<file path="config.mk">
export PLATFORM = ihp-sg13g2
export DESIGN_NAME = vector_capture
export DESIGN_NICKNAME = d
export VERILOG_FILES = /design/src/rtl/vector_capture_pkg.sv /design/src/rtl/vector_capture_mem.sv /design/src/rtl/vector_capture.sv
export SDC_FILE = /design/constraint.sdc
export NUM_CORES = 2
export LEC_CHECK = 0
export BUFFER_PORTS_ARGS = -buffer_cell sg13g2_buf_4
export CAP_MARGIN = 20
export CORE_MARGIN = 20
export CORE_UTILIZATION = 53
export CTS_CLUSTER_DIAMETER = 100
export CTS_CLUSTER_SIZE = 6
export DETAILED_ROUTE_END_ITERATION = 7
export PLACE_DENSITY = 0.73
export SLEW_MARGIN = 20
export SYNTH_ARGS = -nofsm -noshare
export SYNTH_HDL_FRONTEND = slang
export SYNTH_SLANG_ARGS = --single-unit
</file>
<file path="constraint.sdc">
create_clock -name clock -period 3.5 [get_ports clock]
set_input_delay 0.35 -clock clock [delete_from_list [all_inputs] [get_ports clock]]
set_output_delay 0.35 -clock clock [all_outputs]
set_load 0.01 [all_outputs]
</file>
<file path="src/rtl/vector_capture_pkg.sv">
// Shared definitions for the vector capture block: FSM encodings, record
// geometry and the saturating drop-counter helper.
package vector_capture_pkg;

  typedef enum logic [1:0] {
    ST_IDLE    = 2'd0,
    ST_ARMED   = 2'd1,
    ST_CAPTURE = 2'd2,
    ST_DONE    = 2'd3
  } vc_state_e;

  localparam int DATA_WIDTH_DEF = 32;
  localparam int RECORD_WIDTH   = 3 * DATA_WIDTH_DEF;

  localparam logic [15:0] DROP_MAX = 16'hFFFF;

  function automatic logic [15:0] sat_inc16(input logic [15:0] value);
    return (value == DROP_MAX) ? value : value + 16'd1;
  endfunction

endpackage

</file>
<file path="src/rtl/vector_capture_mem.sv">
// Record storage: simple dual-port RAM with one write port and a registered
// read port. The array itself is never reset; only the output register is.
module capture_mem
  import vector_capture_pkg::*;
#(
  parameter int DEPTH  = 16,
  parameter int WIDTH  = RECORD_WIDTH,
  parameter int ADDR_W = $clog2(DEPTH)
) (
  input  logic              clock,
  input  logic              reset,
  input  logic              wr_en,
  input  logic [ADDR_W-1:0] wr_addr,
  input  logic [WIDTH-1:0]  wr_data,
  input  logic              rd_en,
  input  logic [ADDR_W-1:0] rd_addr,
  output logic [WIDTH-1:0]  rd_data
);

  logic [WIDTH-1:0] mem [DEPTH];

  always_ff @(posedge clock) begin
    if (wr_en) mem[wr_addr] <= wr_data;
  end

  // Output holds its last value between reads.
  always_ff @(posedge clock or posedge reset) begin
    if (reset)      rd_data <= '0;
    else if (rd_en) rd_data <= mem[rd_addr];
  end

endmodule

</file>
<file path="src/rtl/vector_capture.sv">
// Test-vector capture FIFO: records {a,b,out} samples during an armed session
// and lets them be popped in arrival order at any time.
//
//   state      | meaning
//   -----------+-------------------------------------------------------
//   ST_IDLE    | after reset, waiting for arm
//   ST_ARMED   | session open, no sample accepted yet
//   ST_CAPTURE | session open, at least one sample accepted
//   ST_DONE    | session closed by stop or by the buffer filling up
module vector_capture
  import vector_capture_pkg::*;
#(
  parameter int DEPTH      = 16,
  parameter int DATA_WIDTH = 32
) (
  input  logic                       clock,
  input  logic                       reset,
  input  logic                       arm,
  input  logic                       stop,
  input  logic                       cap_valid,
  output logic                       cap_ready,
  input  logic [DATA_WIDTH-1:0]      cap_a,
  input  logic [DATA_WIDTH-1:0]      cap_b,
  input  logic [DATA_WIDTH-1:0]      cap_out,
  input  logic                       rd_en,
  output logic [3*DATA_WIDTH-1:0]    rd_data,
  output logic                       rd_valid,
  output logic [$clog2(DEPTH+1)-1:0] count,
  output logic [1:0]                 state_o,
  output logic [15:0]                dropped
);

  localparam int AW = $clog2(DEPTH);
  localparam int CW = $clog2(DEPTH + 1);
  localparam int RW = 3 * DATA_WIDTH;
  localparam logic [CW-1:0] FULL_CNT = CW'(DEPTH);

  vc_state_e       state_q, state_d;
  logic [AW-1:0]   wr_ptr_q, rd_ptr_q;
  logic [CW-1:0]   count_q, count_d;
  logic [15:0]     dropped_q, dropped_d;
  logic            full_done_q, full_done_d;
  logic            rd_valid_q;
  logic            session, accept, pop, hit_full;

  // Ready depends only on registered state so cap_valid never loops back.
  assign session   = (state_q == ST_ARMED) || (state_q == ST_CAPTURE);
  assign cap_ready = session && (count_q < FULL_CNT);
  assign accept    = cap_valid && cap_ready;
  assign pop       = rd_en && (count_q != '0);

  always_comb begin
    count_d = count_q;
    case ({accept, pop})
      2'b10:   count_d = count_q + CW'(1);
      2'b01:   count_d = count_q - CW'(1);
      default: count_d = count_q;
    endcase
  end

  assign hit_full = (count_d == FULL_CNT);

  always_ff @(posedge clock or posedge reset) begin
    if (reset) begin
      state_q     <= ST_IDLE;
      full_done_q <= 1'b0;
    end else begin
      state_q     <= state_d;
      full_done_q <= full_done_d;
    end
  end

  always_comb begin
    state_d     = state_q;
    full_done_d = full_done_q;
    case (state_q)
      ST_IDLE: begin
        if (arm) state_d = ST_ARMED;
      end
      ST_ARMED, ST_CAPTURE: begin
        if (stop || hit_full) begin
          state_d     = ST_DONE;
          full_done_d = hit_full && !stop;
        end else if (accept) begin
          state_d = ST_CAPTURE;
        end
      end
      ST_DONE: begin
        if (arm) begin
          state_d     = ST_ARMED;
          full_done_d = 1'b0;
        end
      end
      default: begin
        state_d     = ST_IDLE;
        full_done_d = 1'b0;
      end
    endcase
  end

  // Drops are counted during a session and after a full-buffer stop, but not
  // after an explicit stop.
  always_comb begin
    dropped_d = dropped_q;
    if ((state_q == ST_DONE) && arm) begin
      dropped_d = '0;
    end else if (cap_valid && !cap_ready &&
                 (session || ((state_q == ST_DONE) && full_done_q))) begin
      dropped_d = sat_inc16(dropped_q);
    end
  end

  always_ff @(posedge clock or posedge reset) begin
    if (reset) begin
      wr_ptr_q   <= '0;
      rd_ptr_q   <= '0;
      count_q    <= '0;
      dropped_q  <= '0;
      rd_valid_q <= 1'b0;
    end else begin
      if (accept) wr_ptr_q <= wr_ptr_q + AW'(1);
      if (pop)    rd_ptr_q <= rd_ptr_q + AW'(1);
      count_q    <= count_d;
      dropped_q  <= dropped_d;
      rd_valid_q <= pop;
    end
  end

  capture_mem #(
    .DEPTH  (DEPTH),
    .WIDTH  (RW),
    .ADDR_W (AW)
  ) u_mem (
    .clock   (clock),
    .reset   (reset),
    .wr_en   (accept),
    .wr_addr (wr_ptr_q),
    .wr_data ({cap_a, cap_b, cap_out}),
    .rd_en   (pop),
    .rd_addr (rd_ptr_q),
    .rd_data (rd_data)
  );

  assign rd_valid = rd_valid_q;
  assign count    = count_q;
  assign state_o  = state_q;
  assign dropped  = dropped_q;

endmodule

</file>
==> impl_metrics.ini <==
[run_status]
outcome = complete, but fails checks
violations = max-fanout violations

[sta]
whs_ps = 127
finalHoldViolCount = 0
final.setup.tns_ps = 0
period_minus_slack_ps = 2770
worst_slack_ps = 729
rsz0062_at_grt = false
fmax_ghz = 0.361
worst_slew_pin_slew_ps = 883
drv_fanout = 1
clock_skew_ps = 29.7
final_max_slew_viol_count = 0
relSlewSlack_pct = 64.8
fin_crit_sh_pct = 79.2
setup_viol_count_final = 0

[grt]
grt-ovfl-total = 0
grt_pass1_wl_um = 376000
antenna_found_initial = 1
grt_pass1_vias = 46549
grt_max_degree = 17
grt_usage_pct = 10.6

[routing]
drt-initial-drc-count = 1737
dr_wl_metal4_um = 1960
dr.pass1.iters = 5
viasPerCell = 6.05
via_count = 41705
drt-metal2-wl_um = 137000
wl_per_cell_um = 36.7
wl_um = 253000
drc = 0
dr_wl_metal3_um = 113000
ant_nets = 0

[floorplanning]
io_pins = 223
start_util_pct = 53.4
die-area_mm2 = 0.303
die_w_um = 550
core_area_mm2 = 0.258
die_h_um = 550
rows = 134
well_tap_count = 0

[synth]
synthCells = 4496
synth_warnings = 1
yosysUniqueCellTypes = 32
seq_area_frac_synth_pct = 59.1
synth_ff_type = dfrbpq_1
ys_ff_latch = 1665
synth.cell_area_mm2 = 0.138
synth_area_per_cell_um2 = 30.7

[worst_setup_path]
rr_endpoint = u_mem.mem[0][17]
critPathMaxFanout = 8
worstSetupEndpointType = flop
cp-start-kind = input pin
timing.critical_path.mode_cell = buf_2
critical_path_class = in -> reg
startpoint = cap_valid
worst_r2r_path_depth = 7
path_cells = dlygate4sd3_1, buf_4, nor2b_1, nand2_1, nor3_2, nand3_1, buf_2, buf_2, mux2_1
crit_end = u_mem.mem[0][17]
slowest_stage = nand3_1
r2r_setup_slack_ps = 820
r2r_start = count[4]
required_ps = 3830
worstPathArrival_ps = 3100
critPathMaxStageDelay_ps = 750

[job]
maxCapViolations = 0

[power]
power.share.clock_pct = 36.7
p_leak_nw = 6930
power.density_mw_per_mm2 = 374
swShare_pct = 17.7
power_frac_comb_pct = 17.6
p_int_mw = 52.6
p_switching_mw = 11.3
finalPower_mw = 63.9
power_frac_seq_pct = 45.7
ir_drop_mv = 10.6

[cells_and_area]
final_cell_mix = 1665 x dfrbpq_1, 1640 x mux2_1, 1536 x tiehi, 588 x buf_1, 478 x mux4_1
post-route-util_pct = 66.1
antennaDiodeCount = 0
fin_cells = 6894
design_area_mm2 = 0.171
mostFrequentLayoutCell = dfrbpq_1
final_layout_size_suffix_gt1_share_pct = 10.7
syn_to_final_growth_pct = 23.7
nets = 6954

[placed_design]
post_dp_cell_area_mm2 = 0.151
pre_cts_slack_ps = 586
place_congestion = 0.490
placed_cells = 6413
dp_hpwl_um = 184000
io_buffers = 222

[clock_tree]
cts_tree = built
clk_pin_slew_ps = 20
cts_buffer_depth = 4
numCtsBuffers = 360
h-tree-depth = 6
clock_sinks = 1665
root_buffer = buf_16
ctsResizeCount = 0
clock_latency_ps = 460

[hold_path]
min_path_type = in -> reg
[cells in the mapped netlist, types with 12 or more instances]
| cell type | instances | share of area, % |
|---|---|---|
| a21oi_1 | 15 | 0.099 |
| buf_1 | 305 | 1.6 |
| buf_16 | 18 | 0.59 |
| buf_2 | 52 | 0.34 |
| buf_4 | 69 | 0.73 |
| buf_8 | 95 | 1.6 |
| dfrbpq_1 | 1665 | 59 |
| inv_1 | 15 | 0.059 |
| mux2_1 | 1640 | 22 |
| mux4_1 | 478 | 13 |
| nand3_1 | 12 | 0.079 |
| nor2_1 | 22 | 0.12 |
| o21ai_1 | 17 | 0.11 |
| xnor2_1 | 12 | 0.13 |
[worst min-delay path by stage]
stage | from | end | slack (ps) | cells after the start
after detailed placement | u_mem.mem[5][81] | u_mem.mem[5][81] | 310 | 1
after CTS | cap_b[22] | u_mem.mem[15][54] | 0.3 | 2
after global placement | u_mem.mem[6][12] | u_mem.mem[6][12] | 310 | 1
after floorplan | u_mem.mem[6][0] | u_mem.mem[6][0] | 300 | 1
final | cap_a[14] | u_mem.mem[10][78] | 130 | 2
after global routing | reset | u_mem.rd_data[33] | 30 | 2
[what timing repair did]
item                      CTS  global route
hold buffers               50            27
setup buffers               0             0
hold endpoints to repair  118            77
[per-layer routing]
metal,part of all wire [%],vias to the layer above,track usage (%)
Metal3,45,295,17.4
Metal1,-,21805,-
Metal2,54,19599,25.6
Metal4,0.77,6,0.0747
Metal5,0.011,-,0
[worst max-delay path: cells and delay by family]
family | cells | cell delay (ps)
multiplexers | 1 | 160
AND/OR/NAND/NOR | 4 | 1550
buffers and inverters | 4 | 1020
[power groups by stage]
stage	registers (mW)	logic [mW]	clock network, mW
after detailed placement	29.4	11.2	0
after global placement	29.3	11.2	0
after CTS	29.2	11.3	23.5
after floorplan	29.1	9.23	0
after global routing	29.3	11.8	24.3
final	29.2	11.3	23.5
[area by class of cell]
type / instances / area (um2)
Clock buffer: 401 / 18200
Clock inverter: 3 / 27.2
Fill cell: 10604 / 87600
Inverter: 15 / 81.6
Multi-Input combinational cell: 2276 / 49600
Sequential cell: 1665 / 81600
Tie cell: 1536 / 11100
Timing Repair Buffer: 998 / 10000
[state kept, by name (all words and copies together) (netlist names)]
signal         cells
wr_ptr_q           4
rd_ptr_q           4
state_o            2
dropped           16
rd_valid           1
u_mem.mem       1536
full_done_q        1
u_mem.rd_data     96
count              5
[kinds of logic after synthesis]
| kind of cell | count (synthesis) | share of synthesized area, % |
|---|---|---|
| xor+xnor | 14 | 0.147 |
| compound gates | 43 | 0.314 |
| flops | 1665 | 59.1 |
| other cells | 1 | 0.00526 |
| simple gates | 101 | 0.717 |
| buf+inv | 554 | 4.95 |
| mux | 2118 | 34.8 |
(Power assumes the default switching activity.)
